## src/rtl/ifu_pkg.sv

```systemverilog
// Shared fetch-unit definitions: next-PC select codes, instruction field positions,
// default reset PC and FSM state encodings. S_ERR exists only with IFU_ALIGN_CHECK_EN.
package ifu_pkg;

    localparam logic [31:0] RESET_PC_DEFAULT = 32'h0000_3000;

    localparam logic [1:0] PC_OP_SEQ    = 2'b00;
    localparam logic [1:0] PC_OP_BRANCH = 2'b01;
    localparam logic [1:0] PC_OP_JUMP   = 2'b10;
    localparam logic [1:0] PC_OP_JR     = 2'b11;

    localparam int OPCODE_MSB   = 31;
    localparam int OPCODE_LSB   = 26;
    localparam int FUNCT_MSB    = 5;
    localparam int FUNCT_LSB    = 0;
    localparam int IMM16_MSB    = 15;
    localparam int IMM16_LSB    = 0;
    localparam int TARGET26_MSB = 25;
    localparam int TARGET26_LSB = 0;

    typedef enum logic [1:0] {
        S_IDLE  = 2'd0,
        S_FETCH = 2'd1,
`ifdef IFU_ALIGN_CHECK_EN
        S_VALID = 2'd2,
        S_ERR   = 2'd3
`else
        S_VALID = 2'd2
`endif
    } ifu_state_t;

    // Branch displacement is a signed word count, so it becomes a byte offset here.
    function automatic logic [31:0] branch_offset(input logic [15:0] imm);
        return {{14{imm[15]}}, imm, 2'b00};
    endfunction

endpackage

```

## src/rtl/ifu_npc.sv

```systemverilog
// Combinational next-PC calculator for the fetch unit; all arithmetic wraps modulo 2^32.
module ifu_npc
    import ifu_pkg::*;
(
    input  logic [31:0] pc,
    input  logic [31:0] instr,
    input  logic [1:0]  pc_op,
    input  logic        branch_taken,
    input  logic [31:0] jr_target,
    output logic [31:0] next_pc
);

    logic [31:0] pc_seq;
    logic        unused_opcode_bits;

    assign pc_seq             = pc + 32'd4;
    assign unused_opcode_bits = ^instr[OPCODE_MSB:OPCODE_LSB];

    always_comb begin
        next_pc = pc_seq;
        case (pc_op)
            PC_OP_SEQ: begin
                next_pc = pc_seq;
            end
            PC_OP_BRANCH: begin
                if (branch_taken) begin
                    next_pc = pc_seq + branch_offset(instr[IMM16_MSB:IMM16_LSB]);
                end
            end
            // Jump keeps the region bits of the delay-slot-free sequential PC.
            PC_OP_JUMP: begin
                next_pc = {pc_seq[31:28], instr[TARGET26_MSB:TARGET26_LSB], 2'b00};
            end
            PC_OP_JR: begin
                next_pc = jr_target;
            end
            default: begin
                next_pc = pc_seq;
            end
        endcase
    end

endmodule

```

## src/rtl/ifu.sv

```systemverilog
// Multi-cycle instruction fetch unit: PC, instruction register and fetch FSM.
// Define IFU_ALIGN_CHECK_EN to trap misaligned next-PC values via fetch_err.
module ifu
    import ifu_pkg::*;
#(
    parameter logic [31:0] RESET_PC = RESET_PC_DEFAULT
) (
    input  logic        clk,
    input  logic        rst_n,
    output logic        imem_req,
    output logic [31:0] imem_addr,
    input  logic        imem_ready,
    input  logic [31:0] imem_rdata,
    input  logic [1:0]  pc_op,
    input  logic        branch_taken,
    input  logic [31:0] jr_target,
    input  logic        advance,
    output logic [31:0] instr,
    output logic [5:0]  opcode,
    output logic [5:0]  funct,
    output logic [31:0] pc,
    output logic [31:0] pc_plus4,
`ifdef IFU_ALIGN_CHECK_EN
    output logic        fetch_err,
`endif
    output logic        instr_valid
);

    ifu_state_t  state;
    logic [31:0] next_pc;

    assign imem_addr = pc;
    assign pc_plus4  = pc + 32'd4;
    assign opcode    = instr[OPCODE_MSB:OPCODE_LSB];
    assign funct     = instr[FUNCT_MSB:FUNCT_LSB];

    ifu_npc u_npc (
        .pc           (pc),
        .instr        (instr),
        .pc_op        (pc_op),
        .branch_taken (branch_taken),
        .jr_target    (jr_target),
        .next_pc      (next_pc)
    );

`ifndef IFU_ALIGN_CHECK_EN
    logic unused_npc_low_bits;
    assign unused_npc_low_bits = ^next_pc[1:0];
`endif

    // imem_req and instr_valid are registered alongside the state so they never glitch.
    always_ff @(posedge clk or negedge rst_n) begin
        if (!rst_n) begin
            state       <= S_IDLE;
            pc          <= RESET_PC;
            instr       <= '0;
            instr_valid <= 1'b0;
            imem_req    <= 1'b0;
`ifdef IFU_ALIGN_CHECK_EN
            fetch_err   <= 1'b0;
`endif
        end else begin
            case (state)
                S_IDLE: begin
                    imem_req <= 1'b1;
                    state    <= S_FETCH;
                end
                S_FETCH: begin
                    if (imem_req && imem_ready) begin
                        instr       <= imem_rdata;
                        imem_req    <= 1'b0;
                        instr_valid <= 1'b1;
                        state       <= S_VALID;
                    end
                end
                S_VALID: begin
                    if (advance) begin
`ifdef IFU_ALIGN_CHECK_EN
                        if (next_pc[1:0] != 2'b00) begin
                            fetch_err   <= 1'b1;
                            instr_valid <= 1'b0;
                            imem_req    <= 1'b0;
                            state       <= S_ERR;
                        end else begin
                            pc          <= next_pc;
                            instr_valid <= 1'b0;
                            imem_req    <= 1'b1;
                            state       <= S_FETCH;
                        end
`else
                        pc          <= {next_pc[31:2], 2'b00};
                        instr_valid <= 1'b0;
                        imem_req    <= 1'b1;
                        state       <= S_FETCH;
`endif
                    end
                end
`ifdef IFU_ALIGN_CHECK_EN
                S_ERR: begin
                    imem_req    <= 1'b0;
                    instr_valid <= 1'b0;
                end
`endif
                default: begin
                    imem_req    <= 1'b0;
                    instr_valid <= 1'b0;
                    state       <= S_IDLE;
                end
            endcase
        end
    end

endmodule

```

## config.mk

```make
export PLATFORM = asap7
export DESIGN_NAME = ifu
export DESIGN_NICKNAME = d
export VERILOG_FILES = /design/src/rtl/ifu_pkg.sv /design/src/rtl/ifu_npc.sv /design/src/rtl/ifu.sv
export SDC_FILE = /design/constraint.sdc
export NUM_CORES = 1
export LEC_CHECK = 0
export BUFFER_PORTS_ARGS = -buffer_cell BUFx4_ASAP7_75t_R
export CELL_PAD_IN_SITES_DETAIL_PLACEMENT = 1
export CELL_PAD_IN_SITES_GLOBAL_PLACEMENT = 1
export CORE_UTILIZATION = 43
export CORNER = TC
export DETAILED_ROUTE_END_ITERATION = 7
export PLACE_DENSITY = 0.82
export SKIP_LAST_GASP = 1
export SLEW_MARGIN = 20
export SYNTH_ARGS = -nofsm -noshare
export SYNTH_HDL_FRONTEND = slang
export SYNTH_SLANG_ARGS = --single-unit
```

## constraint.sdc

```tcl
# times in ps, capacitances in fF
create_clock -name clk -period 650 [get_ports clk]
set_clock_uncertainty 20 [all_clocks]
set_input_delay 65 -clock clk [delete_from_list [all_inputs] [get_ports clk]]
set_output_delay 65 -clock clk [all_outputs]
set_load 2 [all_outputs]
```

# [After elaboration in Yosys (flattened, before gate mapping)]
# Index checks and enable logic that the tools add are counted.
[classes] add_sub_neg=2 eq_ne=7 mux=11 n_bitwise=1 reduce_logical=7
[ops] cell="$pmux W32 S4" count=1
[ops] cell="$add A32 B3 Y32 const B" count=1
[ops] cell="$add A32 B32 Y32" count=1
[ops] cell="$mux W32" count=1
[ops] cell="$eq A2 B2 Y1 const B" count=3
[ops] cell="$pmux W1 S3" count=2
[ops] cell="$pmux W2 S3" count=1
[ops] cell="$reduce_and A2 Y1" count=3
[ops] cell="$eq A2 B1 Y1 const B" count=2
[ops] cell="$logic_not A2 Y1" count=2
[ops] cell="$mux W1" count=4
[ops] cell="$mux W2" count=2
[ops] cell="$ne A2 B2 Y1 const B" count=2
[ops] cell="$reduce_and A3 Y1" count=1
[ops] cell="$logic_and A1 B1 Y1" count=1
[ops] cell="$not A1 Y1" count=1
[word_totals] ff_bits=66 input_bits=71 word_cells=33

# [Logic depth before layout (Yosys ltp)]
# Gate-level depths: netlist of the first run.
[logic_depth] ltp_word=4 ltp_mapped=18 ltp_nobuf=16

# [Cells and area by module]
# Synthesis of the first run repeated with hierarchy kept, for this count alone.
[unflattened] cells_unflattened=1065 area_unflattened_um2=124.776
[modules_own_cells] module="ifu_npc" n_inst=1 cells_each=651 area_each_um2=71.471 seq_area_each_um2=0.000
[modules_own_cells] module="ifu" n_inst=1 cells_each=414 area_each_um2=53.304 seq_area_each_um2=24.640

# [Least setup slack after synthesis of the first run]
# No wires, ideal clock.
[synth_path] path_kind="register to register" start="register pc[2] (netlist: imem_addr[2])" end="register pc[27] (netlist: imem_addr[27])" arrival_time_ps=557.7 t_required_ps=602.6 path_slack_ps=44.9 path_stages_with_launch=18 path_cell_list="DFFASRHQNx1 BUFx2 XOR2x2 FAx1 INVx1 FAx1 BUFx2 NOR3x1 OR4x1 AND3x1 AND4x1 OA211x2 OA211x2 OA211x2 OA211x2 AO21x1 AO21x1 AOI221x1"
[synth_between] elab_chain_len=4
[synth_lines] item="from (decl)" line_no="ifu.sv:21" source="output logic [31:0] pc,"
[synth_lines] item="from (signal assigned)" line_no="ifu.sv:91" source="pc <= {next_pc[31:2], 2'b00};"
[synth_lines] item="$add A32 B3 Y32"
[synth_lines] item="net pc_plus4[3]" line_no="ifu.sv:22" source="output logic [31:0] pc_plus4,"
[synth_lines] item="$add A32 B32 Y32" line_no="ifu_npc.sv:27" source="next_pc = pc_seq + branch_offset(instr[IMM16_MSB:IMM16_LSB]);"
[synth_lines] item="$mux W32" line_no="ifu_npc.sv:26" source="if (branch_taken) begin"
[synth_lines] item="$pmux W32 S4" line_no="ifu_npc.sv:21" source="case (pc_op)"
# The timed path passes the listed nets, and every way through them passes these cells.
# A chain may end at the register's enable or synchronous reset.

# [Final worst setup path of the first run]
[layout_path] start="register pc[2] (netlist: imem_addr[2])" end="output pc_plus4[31]"
[layout_between] elab_chain_len=1
[layout_lines] item="$add A32 B3 Y32" line_no="ifu.sv:33" source="assign pc_plus4 = pc + 32'd4;"
[layout_lines] item="to (decl)" line_no="ifu.sv:22"
# No other way between the ends.

==> flow_summary.toml, run 1 <==
[place]
place_area_um2 = 137
gp_congestion = 0.607
portBuffers = 204
hpwlAfterDp_mm = 2.62

[floorplan]
die_area_um2 = 343
ios = 213
fp.coreArea_um2 = 267
row_count = 60
start_util_pct = 43.9
fp.dieH_um = 18.5
dieWidth_um = 18.5

[grt]
grt_overflow = 0
grt_max_degree = 66
grt_pass1_wl_mm = 5.29
first_global_vias = 9875
grt_util_all_layers_pct = 12.0

[routing]
routed_via_density = 7.87
routed-wl-m4_um = 349
firstDrtPassIters = 4
drt_iter0_drc = 275
drt-total-wl_mm = 3.52
vias = 10500
wl_m2_mm = 1.30
route.m3.wl_mm = 1.73
ant_nets = 0
wl_per_cell_um = 2.64
drc = 0

[power_and_ir_drop]
irDropWorstVdd_uv = 4360
powerDensity_nw_per_um2 = 12300
clkPwrFrac_pct = 5.2
sw_frac_of_total_pct = 46.9
p_int_uw = 929
combPwrFrac_pct = 78.1
leakagePower_nw = 107
switchingPower_uw = 821
p_seq_share_pct = 16.7
total_power_mw = 1.75

[clock_tree]
clk_path_buf_depth = 2
root_buffer = "BUFx4"
cts_buffers = 9
clk_pin_slew_ps = 28
clock-sinks = 65
cts_setup_buffers = 0
post_cts_resized = 0
clock_latency_ps = 67
cts_tree = "done"
htree_num_levels = 3

[sta]
fin_tns_setup_ps = 0
period_minus_slack_ps = 627
period_share_pct = 96.5
slew_viol_final = 0
grt_setup_unrepaired = "no"
tightestPinTransition_ps = 245
hold_ws_ps = 5.93
setup_viol = 0
timing.fmax_mhz = 1590
relSlewSlack_pct = 23.4
hold_violations = 0

[finish]
regArea_um2 = 24.6
final_area_um2 = 142
nets = 1282
syn_to_final_growth_pct = 21.1
multi_input_area_um2 = 78.3
n_fill_cell = 1989
fin_util_pct = 53.2
diodes = 0
layout-drive-gt1-share_pct = 42.3

[critical_path]
cpMostUsedCell = "OR4x1"
r2r_setup_slack_ps = 30
slowest_stage = "DFFASRHQNx1"
slowest_delay_ps = 94
crit_fanout = 21
path_cells = "OR4x1 -> OR2x6 -> OR3x1 -> OR4x1 -> OR5x1 -> XNOR2x2 -> BUFx4"
critPathCaptureType = "primary output"
cp.arrival_ps = 542
critPathKind = "reg2out"
r2r_cells = 13
cp-start-kind = "register"
required_ps = 565
cp_top_family = "simple AND/OR/NAND/NOR gates"
r2r_start = "imem_addr[2]"
cp.buffers_inverters = 1
regToRegEndpoint = "imem_addr[27]"

[synthesis]
synthArstFlopShare_pct = 100
synthesis.instances = 995
synth_top_cell_area_share_pct = 21.0
yosysTopAreaCell = "DFFASRHQNx1"
yosysMostFrequentCell = "BUFx2"
ys.flop_type = "DFFASRHQNx1"
synth-seq-cells = 65
avgSynthCellArea_um2 = 0.118
synth_cell_types = 44
synth_common_cells = "BUFx2 (117), AO21x1 (100), INVx1 (97)"
synth_warnings = 1
synth_area_leaders = "DFFASRHQNx1 (21%), AO21x1 (7.5%), BUFx2 (7.3%), XNOR2x2 (5.7%), NOR2x1 (4.7%)"
syn_area_um2 = 117
yosysSeqAreaShare_pct = 21.0

[flow_run]
maxCapViolCount = 0

[outcome]
outcome = "completed"

[hold_path]
min_path_type = "in2async"
-- worst register-to-register path: cells and delay by family, from the launching register on --
kind                      cells  stage delay, ps
AOI/OAI and AO/OA             6             171
DFF                           1              94
and+or+nand+nor               4             200
xor gates and xnor gates      1              48
buffers and inverters         2              67
-- registers in the layout, indices dropped and copies added, names as in the netlist --
signal,cells
instr,32
imem_addr,30
imem_req,1
instr_valid,1
state,1
-- cell usage in the layout, fill, tap and decap left out, drive strengths merged, types with 35 or more instances in the layout --
cell type,instances
AO21,100
AND3,35
OR3,44
TIEHI,65
NOR2,63
NAND2,37
AND2,52
OA21,45
XNOR2,42
DFFASRHQN,65
BUF,271
INV,106
-- cell type report --
type / count / share of cell area [%]
clock buffers: 9 / 0.647
clock inverters: 7 / 0.975
inverters: 102 / 3.19
multi-input cells: 698 / 55.1
flip-flops and latches: 65 / 17.4
well taps: 120 / 2.46
tie cells: 71 / 2.19
repair buffers: 262 / 18.1
-- worst max-delay path by stage --
stage	slack, ps	cells after the start	startpoint	to
after floorplan	45	17	imem_addr[2]	imem_addr[27]
after global placement	46	16	imem_addr[2]	imem_addr[19]
after detailed placement	41	16	imem_addr[2]	imem_addr[19]
after CTS	27	7	imem_addr[2]	pc_plus4[31]
after global routing	11	7	imem_addr[2]	pc_plus4[31]
final	23	7	imem_addr[2]	pc_plus4[31]
-- cell families (layout without fill, tap and decap cells) --
family / Yosys count / in the layout / synth area share, %
flip-flops: 65 / 65 / 21.0
adder cells (fa/ha/maj): 4 / 4 / 0.572
other: 2 / 71 / 0.0746
buffers and inverters: 230 / 380 / 12.2
XOR/XNOR: 46 / 46 / 6.29
AND/OR/NAND/NOR: 322 / 322 / 26.0
AO/OA/AOI/OAI: 326 / 326 / 33.9
-- timing repair --
action,CTS,global route
endpoints found under the hold margin,21,11
endpoints found under the setup margin,0,0
hold buffers,21,11
-- metal layers --
| metal | part of all wire (%) | vias to the layer above | GRT usage, % |
|---|---|---|---|
| M5 | 3.9 | 0 | 3.00 |
| M4 | 9.9 | 145 | 3.48 |
| M2 | 37 | 5845 | 27.0 |
| M1 | - | 3830 | - |
| M7 | 0 | - | 0 |
| M3 | 49 | 678 | 25.0 |
| M6 | 0 | 0 | 0 |
-- power groups by stage --
stage               clock [mW]  sequential (mW)  combinational, mW
floorplan                    0            0.251               1.10
global placement             0            0.294               1.35
detailed placement           0            0.295               1.36
CTS                     0.0915            0.291               1.36
global route            0.0957            0.297               1.42
finish                  0.0911            0.292               1.37
-- stage by stage --
| stage | worst slack [ps] | std cells |
|---|---|---|
| floorplan | 44.9 | 1064 |
| global placement | 45.9 | 1286 |
| detailed placement | 41.1 | 1286 |
| CTS | 26.9 | 1323 |
| global route | 11.2 | 1334 |
| finish | 22.7 | 1334 |
Note: power is estimated with default switching activity, not from simulation.
==> run 2: changes to the inputs <==
==> constraint.sdc (replaced) <==
# times in ps, capacitances in fF
create_clock -name clk -period 650 [get_ports clk]
set_clock_uncertainty 20 [all_clocks]
set_input_delay 32.5 -clock clk [delete_from_list [all_inputs] [get_ports clk]]
set_output_delay 32.5 -clock clk [all_outputs]
set_load 2 [all_outputs]
==> run 2 against run 1 <==
Effect of this change:
- die area is the same
- non-clock buffer count rose by 77
- sequential share of layout area is 0.65 points lower
- combinational power is essentially flat
- worst setup slack better by 8.2 ps
- sequential power hardly changed
- critical path depth is 6 higher
- flip-flop and latch count unchanged
- global-route usage rose by 0.43 points
- routed wire length rose by 4.1%
- clock-buffer cell count is the same
- first-iteration DRC count down 20%
- largest power group unchanged
- highest routed layer unchanged
==> flow_summary.toml, run 2 (same netlist as run 1, synthesis figures left out) <==
[sta]
period_minus_slack_ps = 619
grt_setup_unrepaired = "no"
slew_viol_final = 0
period_share_pct = 95.3
tightestPinTransition_ps = 228
setup_viol = 0
fin_ws_ps = 30.9
timing.fmax_mhz = 1620
hold_violations = 0
fin_tns_setup_ps = 0
relSlewSlack_pct = 28.7

[finish]
layout-drive-gt1-share_pct = 45.7
mostFrequentLayoutCells = "BUFx4 (213), BUFx2 (106), AO21x1 (100)"
layout_commonest_cell = "BUFx4"
diodes = 0
n_fill_cell = 2022
max_flop_register = "instr"
regArea_um2 = 24.6
multi_input_area_um2 = 78.3
nets = 1359
final_area_um2 = 148
syn_to_final_growth_pct = 25.8
largest_reg_flops = 32

[power_and_ir_drop]
leakagePower_nw = 113
powerDensity_nw_per_um2 = 12000
total_power_mw = 1.77
irDropWorstVdd_uv = 4270

[flow_run]
maxCapViolCount = 0

[critical_path]
required_ps = 677
critPathKind = "reg2reg"
crit_fanout = 12
cp-start-kind = "register"
critPathCaptureType = "register"
cp.arrival_ps = 646

[place]
hpwlAfterDp_mm = 2.63
place_area_um2 = 137
gp_congestion = 0.595
portBuffers = 204
post-place-ws_ps = 38.5

[routing]
drt-total-wl_mm = 3.66
routed-wl-m4_um = 382
ant_nets = 0
wl_per_cell_um = 2.59
firstDrtPassIters = 4
drc = 0
vias = 10900
wl_m2_mm = 1.31
route.m3.wl_mm = 1.83
drt_iter0_drc = 220
routed_via_density = 7.74

[floorplan]
die_area_um2 = 343
start_util_pct = 43.9
fp.dieH_um = 18.5
dieWidth_um = 18.5
row_count = 60
ios = 213
fp.coreArea_um2 = 267

[grt]
grt_util_all_layers_pct = 12.5
grt_pass1_wl_mm = 5.46
first_global_vias = 10200
grt_overflow = 0
grt_max_degree = 39

[clock_tree]
clk_path_buf_depth = 2
cts_buffers = 9
root_buffer = "BUFx4"
clock-sinks = 65
htree_num_levels = 3
clk_pin_slew_ps = 28
clock_latency_ps = 69
cts_tree = "done"

[outcome]
outcome = "completed"

[hold_path]
min_path_type = "in2reg"
run 2: changes by cell type in the layout (fill, tap and decap cells not counted):
cell / change
BUFx2: +74
BUFx3: +2
BUFx6f: +1
CKINVDCx6p67: -1
INVx3: -1
INVx5: +1
INVx6: +1
run 2: per-stage QoR:
stage | utilization (%) | hold WS, ps | std cells
3_5_place_dp | 51.5 | 44.9 | 1287
3_3_place_gp | 51.5 | 44.7 | 1287
2_1_floorplan | - | -14.2 | 1064
5_1_grt | 55.3 | 0.333 | 1411
6_report | 55.3 | 3.70 | 1411
4_1_cts | 54.7 | 0.0742 | 1392
run 2: critical path: stages, from the launching register on:
cell,delay (ps)
DFFASRHQNx1,93
OR4x1,71
BUFx6f,37
NOR2x1,43
AND3x1,49
XNOR2x2,47
INVx1,25
AND3x1,33
OA211x2,35
OA211x2,40
OA211x2,35
AO21x1,24
AO21x1,22
AOI221x1,14
run 2: layout make-up:
class / instances / area share (%)
timing repair buffer: 339 / 21.3
clock buffer: 9 / 0.623
clock inverter: 7 / 0.801
sequential: 65 / 16.7
tap: 120 / 2.37
multi-input combinational: 698 / 53.0
inverter: 102 / 3.07
tie: 71 / 2.11
run 2: worst paths after layout:
kind / start / cells past startpoint / endpoint / slack (ps)
min reg2reg: imem_addr[19] / 1 / imem_addr[19] / 50
max reg2reg: imem_addr[3] / 13 / imem_addr[27] / 31
min: imem_rdata[4] / 4 / instr[4] / 4
min in group asynchronous: rst_n / 4 / imem_addr[22] / 5
max: imem_addr[3] / 13 / imem_addr[27] / 31
max in group asynchronous: rst_n / 5 / imem_addr[6] / 492
run 2: metal layers:
metal	track usage [%]	vias up	share of wire [%]
M6	0	0	0
M3	26.1	761	50
M2	28.0	6024	36
M1	-	3984	-
M7	0	-	0
M5	3.16	0	3.6
M4	3.18	147	10
run 2: repair_timing:
item / in CTS / in global routing
resized for setup: 0 / 0
setup buffers: 0 / 0
endpoints found under the hold margin: 109 / 17
hold buffers: 89 / 17
run 2: power by group:
part / switching (mW) / total (mW) / internal, mW
clock network: 0.0593 / 0.0917 / 0.0324
registers: 0.0883 / 0.293 / 0.205
logic: 0.680 / 1.38 / 0.701
==> run 3: changes to the inputs <==
--- a/config.mk
+++ b/config.mk
@@ -8,6 +8,7 @@
 export BUFFER_PORTS_ARGS = -buffer_cell BUFx4_ASAP7_75t_R
 export CELL_PAD_IN_SITES_DETAIL_PLACEMENT = 1
 export CELL_PAD_IN_SITES_GLOBAL_PLACEMENT = 1
+export CORE_MARGIN = 1.5
 export CORE_UTILIZATION = 43
 export CORNER = TC
 export DETAILED_ROUTE_END_ITERATION = 7
==> run 3 against run 2 <==
Effect of this change:
- register-to-register slack got worse by 4 ps
- critical endpoint is now imem_addr[29]
- largest power group unchanged
- die area rose by 11%
- clock-buffer cell count is the same
- first-iteration DRC count down 1.8%
==> flow_summary.toml, run 3 (same netlist as run 1, synthesis figures left out) <==
[finish]
layout-drive-gt1-share_pct = 44.7
fin_util_pct = 54.4
nets = 1336
mostFrequentLayoutCells = "BUFx4 (213), AO21x1 (100), INVx1 (97)"
syn_to_final_growth_pct = 23.8
diodes = 0
finalNonFillerCells = 1388
layout_commonest_cell = "BUFx4"
max_flop_register = "instr"
n_fill_cell = 2015
largest_reg_flops = 32

[power_and_ir_drop]
powerDensity_nw_per_um2 = 12100
irDropWorstVdd_uv = 3940
leakagePower_nw = 111

[critical_path]
critPathCaptureType = "register"
crit_fanout = 10
worstSetupStartpoint = "imem_addr[2]"
regToRegEndpoint = "imem_addr[29]"
cp-start-kind = "register"
cp.arrival_ps = 654
critPathKind = "reg2reg"
r2r_start = "imem_addr[2]"
required_ps = 680
endpoint = "imem_addr[29]"
r2r_cells = 16
r2r_setup_slack_ps = 26

[grt]
grt_pass1_wl_mm = 5.63
grt_overflow = 0
grt_max_degree = 50
first_global_vias = 10000
grt_util_all_layers_pct = 11.5

[floorplan]
die_area_um2 = 381
row_count = 60
ios = 213
fp.dieH_um = 19.5
start_util_pct = 43.9
dieWidth_um = 19.5
fp.coreArea_um2 = 267

[clock_tree]
cts_tree = "done"
root_buffer = "BUFx4"
clock_latency_ps = 66
post_cts_resized = 0
cts_buffers = 9
clk_path_buf_depth = 2
clock-sinks = 65
htree_num_levels = 3
clk_pin_slew_ps = 26

[sta]
setup_viol = 0
period_minus_slack_ps = 624
relSlewSlack_pct = 28.5
tightestPinTransition_ps = 229
grt_setup_unrepaired = "no"
period_share_pct = 95.9
timing.fmax_mhz = 1600
fin_tns_setup_ps = 0
slew_viol_final = 0
hold_violations = 0

[outcome]
outcome = "completed"

[routing]
wl_per_cell_um = 2.72
drt-total-wl_mm = 3.78
wl_m2_mm = 1.29
drc = 0
route.m3.wl_mm = 1.88
drt_iter0_drc = 216
ant_nets = 0
routed_via_density = 7.80
vias = 10800
firstDrtPassIters = 4
routed-wl-m4_um = 445

[place]
gp_congestion = 0.606
post-place-cells = 1281
portBuffers = 204
hpwlAfterDp_mm = 2.70

[flow_run]
maxCapViolCount = 0

[hold_path]
min_path_type = "in2reg"
-- run 3: critical path, cell delays in order (launching register included) --
cell,delay [ps]
DFFASRHQNx1,99
XOR2x2,54
FAx1,26
INVx1,24
FAx1,26
BUFx3,33
NOR3x1,19
OR4x1,40
AND3x1,19
AND4x1,27
OA21x2,34
AOI22x1,28
AO221x1,48
NOR2x1,17
OR4x1,45
NAND3x1,19
AND3x1,26
-- run 3: per-stage QoR --
step	worst slack, ps	instance area, um2	hold slack (ps)	total power [mW]
after floorplan	44.9	120	-14.2	1.35
final	26.5	145	4.82	1.75
after global routing	12.6	145	0.133	1.82
after global placement	37.8	137	44.7	1.64
after CTS	32.0	145	0.722	1.75
after detailed placement	33.5	137	44.9	1.65
-- run 3: power breakdown --
group	leakage (nW)	internal [mW]	switching [mW]	total, mW
logic	97.1	0.692	0.678	1.37
registers	11.6	0.205	0.0929	0.298
clock network	1.89	0.0311	0.0551	0.0861
total	111	0.928	0.826	1.75
-- run 3: worst min path at each step --
stage | from | to | cells past startpoint
floorplan | rst_n | imem_addr[12] | 0
global placement | imem_rdata[18] | instr[18] | 2
detailed placement | imem_rdata[11] | instr[11] | 2
CTS | imem_rdata[30] | instr[30] | 4
global route | imem_rdata[31] | instr[31] | 4
finish | jr_target[21] | imem_addr[21] | 3
-- run 3: metal layers --
metal  global-route usage (%)  vias up  part of all wire [%]
M7                          0        -                     0
M6                          0        0                     0
M5                       3.13        0                   4.2
M4                       3.96      151                    12
M3                       24.1      783                    50
M2                       24.6     5952                    34
M1                          -     3938                     -
-- run 3: layout make-up --
type | instances | area, um2 | share of cell area, %
clock buffer | 9 | 0.919 | 0.633
tie | 71 | 3.11 | 2.14
multi-input combinational | 698 | 78.3 | 53.9
sequential | 65 | 24.6 | 17.0
tap | 120 | 3.50 | 2.41
clock inverter | 7 | 0.671 | 0.462
timing repair buffer | 316 | 29.5 | 20.3
inverter | 102 | 4.53 | 3.13
-- run 3: repair_timing --
item,CTS,global route
setup buffers,0,0
hold endpoints to repair,110,3
hold buffers,88,3
